## src/rtl/fetch_pkg.sv

```systemverilog
// fetch_pkg: shared widths, reset instruction and the
// fetch FSM state type for the instruction-fetch front end.
package fetch_pkg;

  localparam int ADDR_W  = 32;
  localparam int INSTR_W = 32;

  localparam logic [31:0] NOP_INSTR = 32'h0000_0000;

  typedef enum logic {
    BOOT,
    RUN
  } fetch_state_e;

endpackage

```

## src/rtl/fetch_if.sv

```systemverilog
// fetch_if: imem read port, decode stall/redirect inputs
// and the IF/ID output bundle of the fetch stage.
interface fetch_if #(
  parameter int AW = fetch_pkg::ADDR_W,
  parameter int IW = fetch_pkg::INSTR_W
);

  logic          imem_req;
  logic [AW-1:0] imem_addr;
  logic [IW-1:0] imem_rdata;
  logic          id_stall;
  logic          redirect_valid;
  logic [AW-1:0] redirect_pc;
  logic          if_id_valid;
  logic [IW-1:0] if_id_instr;
  logic [AW-1:0] if_id_pc;
  logic [AW-1:0] if_id_pc_plus4;

  modport master (
    output imem_req,
    output imem_addr,
    input  imem_rdata,
    input  id_stall,
    input  redirect_valid,
    input  redirect_pc,
    output if_id_valid,
    output if_id_instr,
    output if_id_pc,
    output if_id_pc_plus4
  );

  modport slave (
    input  imem_req,
    input  imem_addr,
    output imem_rdata,
    output id_stall,
    output redirect_valid,
    output redirect_pc,
    input  if_id_valid,
    input  if_id_instr,
    input  if_id_pc,
    input  if_id_pc_plus4
  );

endinterface

```

## src/rtl/fetch_skid_buf.sv

```systemverilog
// fetch_skid_buf: one-entry {valid, instr, pc} register.
// Priority: flush > load > unload. Data holds when emptied.
module fetch_skid_buf
  import fetch_pkg::*;
#(
  parameter int AW = ADDR_W,
  parameter int IW = INSTR_W
) (
  input  logic          clk_i,
  input  logic          rst_ni,
  input  logic          flush_i,
  input  logic          load_i,
  input  logic          unload_i,
  input  logic [IW-1:0] instr_i,
  input  logic [AW-1:0] pc_i,
  output logic          valid_o,
  output logic [IW-1:0] instr_o,
  output logic [AW-1:0] pc_o
);

  logic          valid_q, valid_d;
  logic [IW-1:0] instr_q;
  logic [AW-1:0] pc_q;

  // next valid: flush wins, then load, then unload
  always_comb begin
    valid_d = valid_q;
    unique case (1'b1)
      flush_i:  valid_d = 1'b0;
      load_i:   valid_d = 1'b1;
      unload_i: valid_d = 1'b0;
      default:  valid_d = valid_q;
    endcase
  end

  // entry register; payload only moves on load
  always_ff @(posedge clk_i or negedge rst_ni) begin
    if (!rst_ni) begin
      valid_q <= 1'b0;
      instr_q <= IW'(NOP_INSTR);
      pc_q    <= '0;
    end else begin
      valid_q <= valid_d;
      if (load_i && !flush_i) begin
        instr_q <= instr_i;
        pc_q    <= pc_i;
      end
    end
  end

  assign valid_o = valid_q;
  assign instr_o = instr_q;
  assign pc_o    = pc_q;

endmodule

```

## src/rtl/fetch_stage.sv

```systemverilog
// fetch_stage: PC owner, 1-cycle imem issue, skid + IF/ID.
// FETCH_PERF_EN adds perf_fetched/perf_squashed counters.
module fetch_stage
  import fetch_pkg::*;
#(
  parameter logic [ADDR_W-1:0] RESET_PC = '0,
  parameter int unsigned       PC_STEP  = 4
) (
  input  logic        SysCLK,
  input  logic        SysRST,
  fetch_if.master     bus
`ifdef FETCH_PERF_EN
  ,
  output logic [31:0] perf_fetched,
  output logic [15:0] perf_squashed
`endif
);

  localparam logic [ADDR_W-1:0] STEP = ADDR_W'(PC_STEP);

  fetch_state_e state_q, state_d;

  logic [ADDR_W-1:0] pc_q, pc_d;
  logic              infl_vld_q;
  logic [ADDR_W-1:0] infl_pc_q;

  logic redir, hold, issue, ret;

  logic               skid_vld, skid_ld, skid_unld;
  logic [INSTR_W-1:0] skid_instr;
  logic [ADDR_W-1:0]  skid_pc;

  logic               ifid_vld, ifid_ld, ifid_unld;
  logic [INSTR_W-1:0] ifid_instr, ifid_instr_d;
  logic [ADDR_W-1:0]  ifid_pc, ifid_pc_d;
  logic [ADDR_W-1:0]  plus4_q;

  assign redir = bus.redirect_valid;
  assign hold  = bus.id_stall && ifid_vld;
  assign ret   = infl_vld_q && !redir;
  assign issue = (state_q == RUN) && !skid_vld
               && !hold && !redir;

  // BOOT lasts exactly one edge after reset release
  always_comb begin
    state_d = state_q;
    unique case (state_q)
      BOOT:    state_d = RUN;
      RUN:     state_d = RUN;
      default: state_d = BOOT;
    endcase
  end

  // redirect beats sequential advance
  always_comb begin
    pc_d = pc_q;
    unique case (1'b1)
      redir:   pc_d = bus.redirect_pc;
      issue:   pc_d = pc_q + STEP;
      default: pc_d = pc_q;
    endcase
  end

  // IF/ID takes the older skid word first, else the return
  always_comb begin
    ifid_ld      = !redir && !hold && (skid_vld || ret);
    ifid_unld    = !redir && !hold && !skid_vld && !ret;
    ifid_instr_d = skid_vld ? skid_instr : bus.imem_rdata;
    ifid_pc_d    = skid_vld ? skid_pc    : infl_pc_q;
    skid_ld      = ret && (hold || skid_vld);
    skid_unld    = !redir && !hold && skid_vld && !ret;
  end

  // state, PC and the single in-flight request tag
  always_ff @(posedge SysCLK or negedge SysRST) begin
    if (!SysRST) begin
      state_q    <= BOOT;
      pc_q       <= RESET_PC;
      infl_vld_q <= 1'b0;
      infl_pc_q  <= '0;
    end else begin
      state_q    <= state_d;
      pc_q       <= pc_d;
      infl_vld_q <= issue;
      if (issue) infl_pc_q <= pc_q;
    end
  end

  // pc_plus4 is registered so it clears to 0 on reset
  always_ff @(posedge SysCLK or negedge SysRST) begin
    if (!SysRST) plus4_q <= '0;
    else if (ifid_ld) plus4_q <= ifid_pc_d + STEP;
  end

  fetch_skid_buf #(
    .AW (ADDR_W),
    .IW (INSTR_W)
  ) u_skid (
    .clk_i    (SysCLK),
    .rst_ni   (SysRST),
    .flush_i  (redir),
    .load_i   (skid_ld),
    .unload_i (skid_unld),
    .instr_i  (bus.imem_rdata),
    .pc_i     (infl_pc_q),
    .valid_o  (skid_vld),
    .instr_o  (skid_instr),
    .pc_o     (skid_pc)
  );

  fetch_skid_buf #(
    .AW (ADDR_W),
    .IW (INSTR_W)
  ) u_ifid (
    .clk_i    (SysCLK),
    .rst_ni   (SysRST),
    .flush_i  (redir),
    .load_i   (ifid_ld),
    .unload_i (ifid_unld),
    .instr_i  (ifid_instr_d),
    .pc_i     (ifid_pc_d),
    .valid_o  (ifid_vld),
    .instr_o  (ifid_instr),
    .pc_o     (ifid_pc)
  );

  assign bus.imem_req       = issue;
  assign bus.imem_addr      = pc_q;
  assign bus.if_id_valid    = ifid_vld;
  assign bus.if_id_instr    = ifid_instr;
  assign bus.if_id_pc       = ifid_pc;
  assign bus.if_id_pc_plus4 = plus4_q;

`ifdef FETCH_PERF_EN
  logic [31:0] fet_q;
  logic [15:0] sq_q;
  logic [1:0]  drop;
  logic [16:0] sq_sum;

  assign drop   = {1'b0, infl_vld_q} + {1'b0, skid_vld};
  assign sq_sum = {1'b0, sq_q} + 17'(drop);

  // saturating load and squash counters
  always_ff @(posedge SysCLK or negedge SysRST) begin
    if (!SysRST) begin
      fet_q <= '0;
      sq_q  <= '0;
    end else begin
      if (ifid_ld && fet_q != '1) fet_q <= fet_q + 32'd1;
      if (redir) sq_q <= sq_sum[16] ? '1 : sq_sum[15:0];
    end
  end

  assign perf_fetched  = fet_q;
  assign perf_squashed = sq_q;
`endif

endmodule

```

## src/flat_wrapper.sv

```systemverilog
// flat-port wrapper written by rule: the top's interface ports become plain ports
module fetch_stage_flat import fetch_pkg::*;
#(
  parameter logic [ADDR_W-1:0] RESET_PC = '0,
  parameter int unsigned       PC_STEP  = 4
)
  (SysCLK, SysRST, bus_imem_req, bus_imem_addr, bus_imem_rdata, bus_id_stall, bus_redirect_valid, bus_redirect_pc, bus_if_id_valid, bus_if_id_instr, bus_if_id_pc, bus_if_id_pc_plus4);
  fetch_if bus_i ();
  input  logic SysCLK;
  input  logic SysRST;
  output wire logic [$bits(bus_i.imem_req)-1:0] bus_imem_req;
  output wire logic [$bits(bus_i.imem_addr)-1:0] bus_imem_addr;
  input wire logic [$bits(bus_i.imem_rdata)-1:0] bus_imem_rdata;
  input wire logic [$bits(bus_i.id_stall)-1:0] bus_id_stall;
  input wire logic [$bits(bus_i.redirect_valid)-1:0] bus_redirect_valid;
  input wire logic [$bits(bus_i.redirect_pc)-1:0] bus_redirect_pc;
  output wire logic [$bits(bus_i.if_id_valid)-1:0] bus_if_id_valid;
  output wire logic [$bits(bus_i.if_id_instr)-1:0] bus_if_id_instr;
  output wire logic [$bits(bus_i.if_id_pc)-1:0] bus_if_id_pc;
  output wire logic [$bits(bus_i.if_id_pc_plus4)-1:0] bus_if_id_pc_plus4;
  assign bus_imem_req = bus_i.imem_req;
  assign bus_imem_addr = bus_i.imem_addr;
  assign bus_i.imem_rdata = bus_imem_rdata;
  assign bus_i.id_stall = bus_id_stall;
  assign bus_i.redirect_valid = bus_redirect_valid;
  assign bus_i.redirect_pc = bus_redirect_pc;
  assign bus_if_id_valid = bus_i.if_id_valid;
  assign bus_if_id_instr = bus_i.if_id_instr;
  assign bus_if_id_pc = bus_i.if_id_pc;
  assign bus_if_id_pc_plus4 = bus_i.if_id_pc_plus4;
  fetch_stage #(.RESET_PC(RESET_PC), .PC_STEP(PC_STEP)) u_core (.SysCLK(SysCLK), .SysRST(SysRST), .bus(bus_i));
endmodule
```

## config.mk

```make
export PLATFORM = ihp-sg13g2
export DESIGN_NAME = fetch_stage_flat
export DESIGN_NICKNAME = d
export VERILOG_FILES = /design/src/rtl/fetch_pkg.sv /design/src/rtl/fetch_if.sv /design/src/rtl/fetch_skid_buf.sv /design/src/rtl/fetch_stage.sv /design/src/flat_wrapper.sv
export SDC_FILE = /design/constraint.sdc
export NUM_CORES = 1
export LEC_CHECK = 0
export BUFFER_PORTS_ARGS = -buffer_cell sg13g2_buf_2
export CORE_ASPECT_RATIO = 0.75
export CORE_MARGIN = 25
export CORE_UTILIZATION = 56
export CTS_CLUSTER_DIAMETER = 50
export DETAILED_ROUTE_END_ITERATION = 12
export PLACE_DENSITY = 0.82
export SLEW_MARGIN = 20
export SYNTH_ARGS = -nofsm -noshare
export SYNTH_HDL_FRONTEND = slang
export SYNTH_SLANG_ARGS = --single-unit
```

## constraint.sdc

```tcl
create_clock -name SysCLK -period 1.89 [get_ports SysCLK]
set_input_delay 0.2835 -clock SysCLK [delete_from_list [all_inputs] [get_ports SysCLK]]
set_output_delay 0.2835 -clock SysCLK [all_outputs]
set_load 0.02 [all_outputs]
```

==> impl_metrics.tcl, run 1 <==
set metrics [dict create \
    cpPeakStageDelay_ns 0.22 \
    dr.pass1.iters 4 \
    die_h_um 211 \
    final_nets 1360 \
    crit_family "buffers and inverters" \
    synthesis.area_um2 19300 \
    worstRegToRegCells 10 \
    power.share.sequential 0.566 \
    finalHoldViolCount 0 \
    crit_arrival_ns 1.90 \
    timing.critical_path.to "u_core.bus.if_id_pc_plus4[24]$_DFFE_PN0P_" \
    r2r_end "u_core.bus.if_id_pc_plus4[24]$_DFFE_PN0P_" \
    power.leakage_nw 847 \
    drive_above_1_share 0.214 \
    path_max_fanout 8 \
    placedCellCount 1250 \
    finalSetupViolCount 0 \
    fin_crit_ns 1.74 \
    grt_max_degree 9 \
    synth_compound_area_frac 0.0922 \
    drt_iter0_markers 353 \
    antenna_cells 0 \
    ys_seq_elements 226 \
    required_ns 2.06 \
    cts_buffer_depth 3 \
    drv_fanout 0 \
    rsz0062_at_grt "no" \
    clock_latency_ns 0.29 \
    post-route-period-util 0.920 \
    whs_ns 0.157 \
    p_sw_frac 0.209 \
    path_clk_slew_ns 0.02 \
    status "complete, no violations" \
    final_antenna_net_count 0 \
    r2r_start "u_core.u_skid.valid_o$_DFFE_PN0P_" \
    vias_per_cell 6.06 \
    grt_pass1_wl_mm 58.8 \
    hold_buffers 0 \
    final_cell_area_um2 23200 \
    post_cts_resized 0 \
    critical_path_depth 10 \
    synth-xor-area-share 0.0354 \
    cp_slowest_cell "dfrbpq_1" \
    gp_congestion 0.558 \
    report.final.slew_viol_count 0 \
    hold_class "in2reg" \
    clock-sinks 226 \
    dp_slack_ns 0.209 \
    cts_tree "done" \
    reg2reg_setup_slack_ns 0.15 \
    share_comb_of_total_power 0.141 \
    port_buffers 197 \
    die_w_um 264 \
    wl_mm 38.7 \
    fp.dieArea_um2 55700 \
    wl_metal3_mm 18.5 \
    antenna_found_initial 0 \
    crit_buf_inv 4 \
    worst_setup_path_end_kind "register" \
    finalNonFillerCells 1301 \
    place_area_um2 21400 \
    fin_util 0.684 \
    drc 0 \
    synthCells 990 \
    setup_tns_ns 0 \
    num_rows 42 \
    maxCapViolCount 0 \
    yosysUniqueCellTypes 36 \
    setup_ws_ns 0.152 \
    first_global_vias 8405 \
    power_density_nw_per_um2 631 \
    dp_hpwl_mm 31.3 \
    synth_comb_area_leader "simple AND/OR/NAND/NOR gates" \
    area_growth_pct 20.2 \
    core-area_um2 33900 \
    fmax_mhz 575 \
    crit_chain "buf_2 > buf_1 > nand3_1 > a22oi_1 > nand4_1 > buf_2 > buf_1 > nor4_1 > xnor2_1 > o21ai_1" \
    clockPowerShare 0.293 \
    critPathKind "reg2reg" \
    worst_pin_slew_ns 0.334 \
    ios 198 \
    nWellTaps 0 \
    cts_setup_buffers 0 \
    crit_start "u_core.u_skid.valid_o$_DFFE_PN0P_" \
    overflow 0 \
    p_sw_mw 3.05 \
    dr_wl_metal4_um 539 \
    yosys-mux-area-fraction 0.110 \
    ir_worst_vdd_mv 8.42 \
    yosysWarnings 1 \
    htreeDepth 3 \
    max_slew_margin 0.867 \
    syn_avg_cell_area_um2 19.5 \
    power.internal_mw 11.6 \
    critPathLaunchType "register" \
    ctsRootBufferMaster "buf_8" \
    wl_per_cell_um 29.8 \
    initial_core_util 0.569 \
    synthSimpleGateAreaFrac 0.144 \
    wl_metal2_mm 19.7 \
    cts_made_buffers 40 \
    power_mw 14.6 \
    syn_nets 1058 \
    whs_path_depth 3 \
    vias 7884 \
    synth_seq_area_share 0.574 \
    synthFlopType "dfrbpq_1" \
    grt_usage 0.0904 \
    skew_ns 0.00734 \
]
cells by family (layout without fill, tap and decap cells):
group	count (synthesis)	count (layout)
and+or+nand+nor	313	313
xor gates and xnor gates	47	47
muxes	117	117
DFF	226	226
AOI/OAI and AO/OA	191	191
buffers and inverters	95	406
other	1	1
state kept, by name, indices dropped and copies added, names as in the netlist, 30 cells and up:
name / flops
u_core.u_ifid.pc_o: 32
u_core.bus.if_id_pc_plus4: 30
u_core.bus.imem_addr: 32
u_core.u_skid.instr_o: 32
u_core.u_skid.pc_o: 32
u_core.infl_pc_q: 32
u_core.u_ifid.instr_o: 32
synthesized netlist by cell type (5+ instances only):
library cell    n  area, µm²
nand2_1       134        973
buf_8           5        118
buf_2          29        263
buf_4           6       87.1
o21ai_1       119       1080
nor3_1         14        127
inv_1          20        109
nor4_1          7       76.2
mux2_1        116       2100
nand2b_1        8       72.6
nand3b_1        6       76.2
nor2_1         15        109
nand3_1        15        136
dfrbpq_1      226      11100
nand4_1        18        196
a21oi_1        55        499
and2_1         18        163
a21o_1          7       88.9
xor2_1         19        276
nor2b_1        55        499
xnor2_1        28        406
nor4_2          8        174
buf_1          34        247
a22oi_1         9       97.6
worst register-to-register path, stage delays in order, from the launching register on:
cell	delay [ns]
dfrbpq_1	0.22
buf_2	0.13
buf_1	0.14
nand3_1	0.14
a22oi_1	0.11
nand4_1	0.13
buf_2	0.15
buf_1	0.19
nor4_1	0.19
xnor2_1	0.15
o21ai_1	0.07
cell usage in the layout, fill, tap and decap left out, types with 4 or more instances in the layout:
master and count:
a21o_1 7, a21oi_1 55, a22oi_1 9, and2_1 18, buf_1 119, buf_16 32
buf_2 212, buf_8 12, dfrbpq_1 226, inv_1 23, inv_2 4, mux2_1 116
nand2_1 134, nand2b_1 8, nand3_1 15, nand3b_1 6, nand4_1 18, nor2_1 15
nor2b_1 55, nor3_1 14, nor4_1 7, nor4_2 8, o21ai_1 119, or2_1 4
xnor2_1 28, xor2_1 19
layout make-up:
class | count | area [µm²]
clock buffers | 42 | 1690
clock inverters | 9 | 67.1
fillers | 1525 | 10700
inverters | 21 | 127
multi-input cells | 668 | 7370
flip-flops and latches | 226 | 11100
tie cells | 1 | 7.26
repair buffers | 334 | 2850
how the worst min path moves through the flow:
stage | start | to | slack [ns]
finish | bus_redirect_pc[25] | u_core.bus.imem_addr[25]$_DFFE_PN0P_ | 0.16
global route | bus_redirect_pc[25] | u_core.bus.imem_addr[25]$_DFFE_PN0P_ | 0.12
CTS | bus_redirect_pc[25] | u_core.bus.imem_addr[25]$_DFFE_PN0P_ | 0.12
detailed placement | u_core.u_ifid.instr_o[31]$_DFFE_PN0P_ | u_core.u_ifid.instr_o[31]$_DFFE_PN0P_ | 0.28
global placement | u_core.u_ifid.instr_o[23]$_DFFE_PN0P_ | u_core.u_ifid.instr_o[23]$_DFFE_PN0P_ | 0.27
floorplan | u_core.infl_pc_q[29]$_DFFE_PN0P_ | u_core.infl_pc_q[29]$_DFFE_PN0P_ | 0.27
power by group through the flow:
stage	registers, mW	logic [mW]	clock network, mW
3_3_place_gp	8.30	2.03	0
5_1_grt	8.38	2.24	4.48
3_5_place_dp	8.33	2.07	0
6_report	8.28	2.06	4.29
4_1_cts	8.29	2.09	4.31
2_1_floorplan	8.50	0.859	0
routing by layer:
metal,up-vias,global-route usage,part of all wire
Metal1,4188,-,-
Metal2,3594,0.210,0.51
Metal3,96,0.156,0.48
Metal4,6,0,0.014
Metal5,-,0,0.00054
No activity file was read; power rests on OpenSTA's default activity.
==> inputs of run 2 (changes only) <==
- CORE_UTILIZATION: 56 -> 30
- PLACE_DENSITY: 0.82 -> 0.48
==> run 2 against run 1 <==
Against the previous run: critical path depth unchanged; clock power up 40%; sequential share of layout area down 1.8 points; non-clock buffer count up 9; fmax up 4.4%; via count down 0.32%; sequential power about the same; combinational power about the same; total power up 12%; first-iteration DRC count down 37%; critical path type unchanged; largest power group unchanged; highest routed layer is now Metal4.
==> impl_metrics.tcl, run 2 (synthesis gave the netlist of run 1 again) <==
set metrics [dict create \
    status "complete, no violations" \
    required_ns 2.03 \
    post-route-period-util 0.881 \
    clockPowerShare 0.367 \
    worst_pin_slew_ns 0.436 \
    num_rows 57 \
    dp_slack_ns 0.149 \
    clock_latency_ns 0.26 \
    power_density_nw_per_um2 678 \
    r2r_end "u_core.bus.if_id_pc_plus4[29]$_DFFE_PN0P_" \
    final_nets 1374 \
    critPathKind "reg2reg" \
    drive_above_1_share 0.225 \
    r2r_start "u_core.u_skid.valid_o$_DFFE_PN0P_" \
    critPathLaunchType "register" \
    drv_fanout 0 \
    wl_mm 43.7 \
    ir_worst_vdd_mv 8.20 \
    path_max_fanout 8 \
    power.share.sequential 0.506 \
    grt_pass1_wl_mm 64.9 \
    max_slew_margin 0.826 \
    ios 198 \
    area_growth_pct 24.9 \
    cts_made_buffers 45 \
    path_clk_slew_ns 0.02 \
    worstRegToRegCells 10 \
    regArea_um2 11100 \
    nWellTaps 0 \
    p_sw_frac 0.208 \
    die_h_um 270 \
    power.internal_mw 12.9 \
    skew_ns 0.00395 \
    final_cell_mix "226 x dfrbpq_1, 212 x buf_2, 134 x nand2_1" \
    antenna_cells 0 \
    grt_max_degree 9 \
    fmax_mhz 601 \
    ctsRootBufferMaster "buf_16" \
    overflow 0 \
    vias 7859 \
    hold_end "u_core.bus.imem_addr[3]$_DFFE_PN0P_" \
    core-area_um2 63000 \
    hold_start "bus_redirect_pc[3]" \
    fillers 3921 \
    gp_congestion 0.537 \
    cts_buffer_depth 3 \
    final_common_cell "dfrbpq_1" \
    fp.dieArea_um2 92400 \
    fin_crit_ns 1.67 \
    finalSetupViolCount 0 \
    cts_tree "done" \
    worst_setup_path_end_kind "register" \
    rsz0062_at_grt "no" \
    first_global_vias 8785 \
    p_sw_mw 3.40 \
    clock-sinks 226 \
    setup_ws_ns 0.225 \
    setup_tns_ns 0 \
    maxCapViolCount 0 \
    antenna_found_initial 0 \
    htreeDepth 3 \
    finalHoldViolCount 0 \
    dp_hpwl_mm 35.5 \
    dr.pass1.iters 4 \
    hold_class "in2reg" \
    port_buffers 197 \
    die_w_um 343 \
    multi_input_area_um2 7370 \
    reg2reg_setup_slack_ns 0.22 \
    drc 0 \
    whs_path_depth 3 \
    power.leakage_nw 2590 \
    whs_ns 0.184 \
    crit_arrival_ns 1.80 \
    wl_per_cell_um 32.9 \
    vias_per_cell 5.91 \
    grt_usage 0.0616 \
    drt_iter0_markers 223 \
    share_comb_of_total_power 0.127 \
    report.final.slew_viol_count 0 \
    initial_core_util 0.306 \
    final_antenna_net_count 0 \
]
==> run 2: power by group through the flow <==
stage	clock (mW)	combinational [mW]	sequential, mW
floorplan	0	0.859	8.50
global placement	0	2.14	8.34
detailed placement	0	2.14	8.34
CTS	6.06	2.15	8.30
global route	6.26	2.32	8.38
finish	6.00	2.08	8.27
==> run 2: layout make-up <==
cell class              instances  share of cell area
flip-flops and latches        226               0.459
multi-input cells             668               0.306
repair buffers                343               0.122
clock buffers                  57               0.103
inverters                      21             0.00527
clock inverters                14             0.00429
tie cells                       1            0.000301
==> run 2: layer usage <==
layer   vias up  track usage  part of all wire  routed length, µm
Metal4        0            0            0.0019                 82
Metal5        -            0                 0                  0
Metal1     4241            -                 -                  -
Metal2     3589        0.128              0.47              20500
Metal3       29        0.119              0.53              23100
==> run 2: worst max path at each step <==
stage                                               from  depth (start not counted)                                        end
detailed placement     u_core.u_skid.valid_o$_DFFE_PN0P_                          9  u_core.bus.if_id_pc_plus4[20]$_DFFE_PN0P_
floorplan           u_core.bus.imem_addr[10]$_DFFE_PN0P_                          7       u_core.bus.imem_addr[25]$_DFFE_PN0P_
finish                 u_core.u_skid.valid_o$_DFFE_PN0P_                         10  u_core.bus.if_id_pc_plus4[29]$_DFFE_PN0P_
global route           u_core.u_skid.valid_o$_DFFE_PN0P_                         10  u_core.bus.if_id_pc_plus4[29]$_DFFE_PN0P_
CTS                    u_core.u_skid.valid_o$_DFFE_PN0P_                          9  u_core.bus.if_id_pc_plus4[20]$_DFFE_PN0P_
global placement       u_core.u_skid.valid_o$_DFFE_PN0P_                          9  u_core.bus.if_id_pc_plus4[20]$_DFFE_PN0P_
==> run 2: worst max-delay path: stages (launching register included) <==
cell,delay [ns]
dfrbpq_1,0.22
buf_2,0.14
buf_4,0.13
buf_1,0.13
nand4_1,0.11
o21ai_1,0.11
nand4_1,0.15
buf_2,0.15
nor4_1,0.19
xnor2_1,0.13
o21ai_1,0.07
==> run 2: stage by stage <==
stage / power, mW / area [µm²] / instances / util
3_3_place_gp: 10.5 / 21500 / 1258 / 0.341
4_1_cts: 16.5 / 24100 / 1329 / 0.382
2_1_floorplan: 9.36 / 19300 / 990 / -
3_5_place_dp: 10.5 / 21500 / 1258 / 0.341
6_report: 16.3 / 24100 / 1330 / 0.383
5_1_grt: 17.0 / 24100 / 1330 / 0.383
==> run 2: repair_timing <==
action / CTS / global route
hold buffers: 0 / 0
gates resized for setup: 0 / 1
hold endpoints to repair: 0 / 0
setup endpoints to repair: 0 / 5
setup buffers: 0 / 1
==> inputs of run 3 (changes only) <==
- ABC_AREA: not set -> 1
- CTS_CLUSTER_DIAMETER: 50 -> 40
- PLACE_DENSITY: 0.48 -> 0.49
==> run 3 against run 2 <==
Against the previous run: the run now ends with setup timing unresolved; critical path depth increased by 11; sequential cell count unchanged; sequential share of layout area decreased by 2.5 points; die area decreased by 1.9%; worst hold slack improved by 0.0023 ns; fmax decreased by 26%; via count increased by 11%; critical endpoint is now u_core.bus.imem_addr[31]$_DFFE_PN0P_; largest cell class unchanged; largest power group unchanged; highest routed layer is now Metal5.
==> impl_metrics.tcl, run 3 <==
set metrics [dict create \
    final_cell_mix "251 x buf_1, 223 x buf_2, 220 x dfrbpq_1" \
    clock-sinks 226 \
    nWellTaps 0 \
    hold_end "u_core.bus.imem_addr[1]$_DFFE_PN0P_" \
    multi_input_area_um2 6640 \
    synth_area_leaders "dfrbpq_1 59%, o21ai_1 8.6%, nand2_1 7.9%" \
    first_global_vias 9727 \
    path_clk_slew_ns 0.02 \
    crit_arrival_ns 2.40 \
    gp_congestion 0.519 \
    yosysUniqueCellTypes 32 \
    grt_usage 0.0646 \
    finalHoldViolCount 0 \
    wl_metal2_mm 21.7 \
    rsz0062_at_grt "yes" \
    wl_per_cell_um 28.5 \
    yosysWarnings 1 \
    maxCapViolCount 0 \
    post-route-period-util 1.19 \
    antenna_found_initial 0 \
    whs_path_depth 3 \
    dr_wl_metal4_um 478 \
    final_common_cell "buf_1" \
    hold_buffers 0 \
    required_ns 2.04 \
    drt_iter0_markers 358 \
    synth_commonest_cells "226 x dfrbpq_1, 206 x nand2_1, 178 x o21ai_1" \
    overflow 0 \
    power.leakage_nw 2470 \
    fmax_mhz 445 \
    clock_latency_ns 0.27 \
    core-area_um2 62300 \
    synth_seq_area_share 0.587 \
    finalSetupViolCount 24 \
    reg2reg_setup_slack_ns -0.36 \
    drc 0 \
    critPathLaunchType "register" \
    syn_avg_cell_area_um2 17.4 \
    synthFlopType "dfrbpq_1" \
    wl_metal3_mm 23.2 \
    worst_pin_slew_ns 0.470 \
    report.final.slew_viol_count 0 \
    max_slew_margin 0.813 \
    die_h_um 267 \
    fin_crit_ns 2.25 \
    crit_chain "inv_2 > nor4_2 > nand4_1 > buf_2 > nor2_2 > nand2_2 > nor2_2 > nand3_1 > nor2_2 > buf_1 > nand2_2 > nor2_2 > nand3_1 > nor3_2 > nand4_1 > nor3_2 > nand3_1 > nand2_2 > nand2_2 > nor2_2 > nor2b_1" \
    critPathKind "reg2reg" \
    worst_setup_path_end_kind "register" \
    area_growth_pct 35.1 \
    fp.dieArea_um2 90700 \
    crit_family "simple AND/OR/NAND/NOR gates" \
    drive_above_1_share 0.235 \
    cpPeakStageDelay_ns 0.19 \
    timing.critical_path.mode_cell "nor2_2" \
    hold_class "in2reg" \
    regArea_um2 11100 \
    dp_hpwl_mm 35.9 \
    syn_nets 1155 \
    dr.pass1.iters 4 \
    r2r_end "u_core.bus.imem_addr[31]$_DFFE_PN0P_" \
    status "finished, violations left" \
    path_max_fanout 6 \
    vias_per_cell 5.46 \
    skew_ns 0.00867 \
    drv_fanout 0 \
    final_nets 1627 \
    final_antenna_net_count 0 \
    setup_ws_ns -0.359 \
    worstRegToRegCells 21 \
    htreeDepth 3 \
    synth_area_leader_cell "dfrbpq_1" \
    initial_core_util 0.303 \
    synth_most_common_cell "dfrbpq_1" \
    cts_buffer_depth 3 \
    cts_made_buffers 57 \
    fillers 3852 \
    power_density_nw_per_um2 674 \
    die_w_um 340 \
    grt_max_degree 9 \
    cp_slowest_cell "nor3_2" \
    violations "setup timing" \
    finalNonFillerCells 1592 \
    ir_worst_vdd_mv 9.85 \
    ios 198 \
    antenna_cells 0 \
    fin_util 0.410 \
    num_rows 57 \
    setup_tns_ns -5.84 \
    wl_mm 45.3 \
    ctsRootBufferMaster "buf_16" \
    synth.top_cell.area_share 0.587 \
    r2r_start "u_core.bus.imem_addr[5]$_DFFE_PN0P_" \
    vias 8697 \
    hold_start "bus_redirect_pc[1]" \
    placedCellCount 1456 \
    crit_buf_inv 3 \
    synthesis.area_um2 18900 \
    synthCells 1087 \
    grt_pass1_wl_mm 68.4 \
    ys_seq_elements 226 \
    cts_tree "done" \
    port_buffers 197 \
]
-- run 3: cell count changes in the layout (fill, tap and decap cells not counted), moves of 18 or more --
cell     change
buf_1      +126
inv_1       +89
nand2_1     +62
o21ai_1     +59
mux2_1      -54
nor2b_1     -52
nor2_1      +24
nand2_2     +19
and2_1      -18
xor2_1      -18
-- run 3: worst register-to-register path, delay by kind of cell (launching register included) --
family,cells,stage delay [ns]
and+or+nand+nor,18,1.69
DFF,1,0.18
buffers and inverters,3,0.24
-- run 3: where the power goes --
group          switching [mW]  internal [mW]  total, mW
logic                    1.26          0.899       2.16
clock network            1.96           4.96       6.92
registers               0.382           7.72       8.10
-- run 3: final cells by class --
type / count / area share
multi-input cells: 675 / 0.260
clock buffers: 69 / 0.114
repair buffers: 480 / 0.157
clock inverters: 23 / 0.00754
inverters: 118 / 0.0266
tie cells: 1 / 0.000285
flip-flops and latches: 226 / 0.435
-- run 3: how the worst max path moves through the flow --
stage	cells after the start	start	to
floorplan	20	u_core.bus.imem_addr[5]$_DFFE_PN0P_	u_core.bus.imem_addr[31]$_DFFE_PN0P_
global placement	16	u_core.u_skid.valid_o$_DFFE_PN0P_	u_core.bus.if_id_pc_plus4[30]$_DFFE_PN0P_
detailed placement	14	u_core.u_skid.valid_o$_DFFE_PN0P_	u_core.bus.if_id_pc_plus4[27]$_DFFE_PN0P_
CTS	16	u_core.u_skid.valid_o$_DFFE_PN0P_	u_core.bus.if_id_pc_plus4[31]$_DFFE_PN0P_
global route	17	u_core.u_skid.valid_o$_DFFE_PN0P_	u_core.bus.if_id_pc_plus4[30]$_DFFE_PN0P_
finish	21	u_core.bus.imem_addr[5]$_DFFE_PN0P_	u_core.bus.imem_addr[31]$_DFFE_PN0P_
-- run 3: per-stage QoR --
step	hold slack, ns	worst slack, ns	instance area [µm²]	total power [mW]
2_1_floorplan	0.266	-0.328	18900	9.19
3_3_place_gp	0.278	-0.259	21900	10.3
3_5_place_dp	0.281	-0.352	21900	10.3
4_1_cts	0.126	-0.336	25500	17.3
5_1_grt	0.126	-0.598	25500	17.8
6_report	0.187	-0.359	25500	17.2
-- run 3: repair_timing --
item | 4_1_cts | 5_1_grt
gates resized for setup | 8 | 30
pin swaps | 15 | 21
endpoints found under the setup margin | 23 | 44
setup buffers | 59 | 23
-- run 3: kinds of logic (layout without fill, tap and decap cells) --
| group | Yosys count | count (layout) | share of synthesized area |
|---|---|---|---|
| AOI/OAI and AO/OA | 254 | 254 | 0.126 |
| xor gates and xnor gates | 21 | 21 | 0.0162 |
| buffers and inverters | 185 | 690 | 0.0648 |
| DFF | 226 | 226 | 0.587 |
| muxes | 62 | 62 | 0.0596 |
| other | 1 | 1 | 0.000385 |
| and+or+nand+nor | 338 | 338 | 0.147 |
-- run 3: metal layers --
metal   GRT usage  part of all wire
Metal2      0.138              0.48
Metal3      0.121              0.51
Metal4   0.000416             0.011
Metal5          0           0.00015
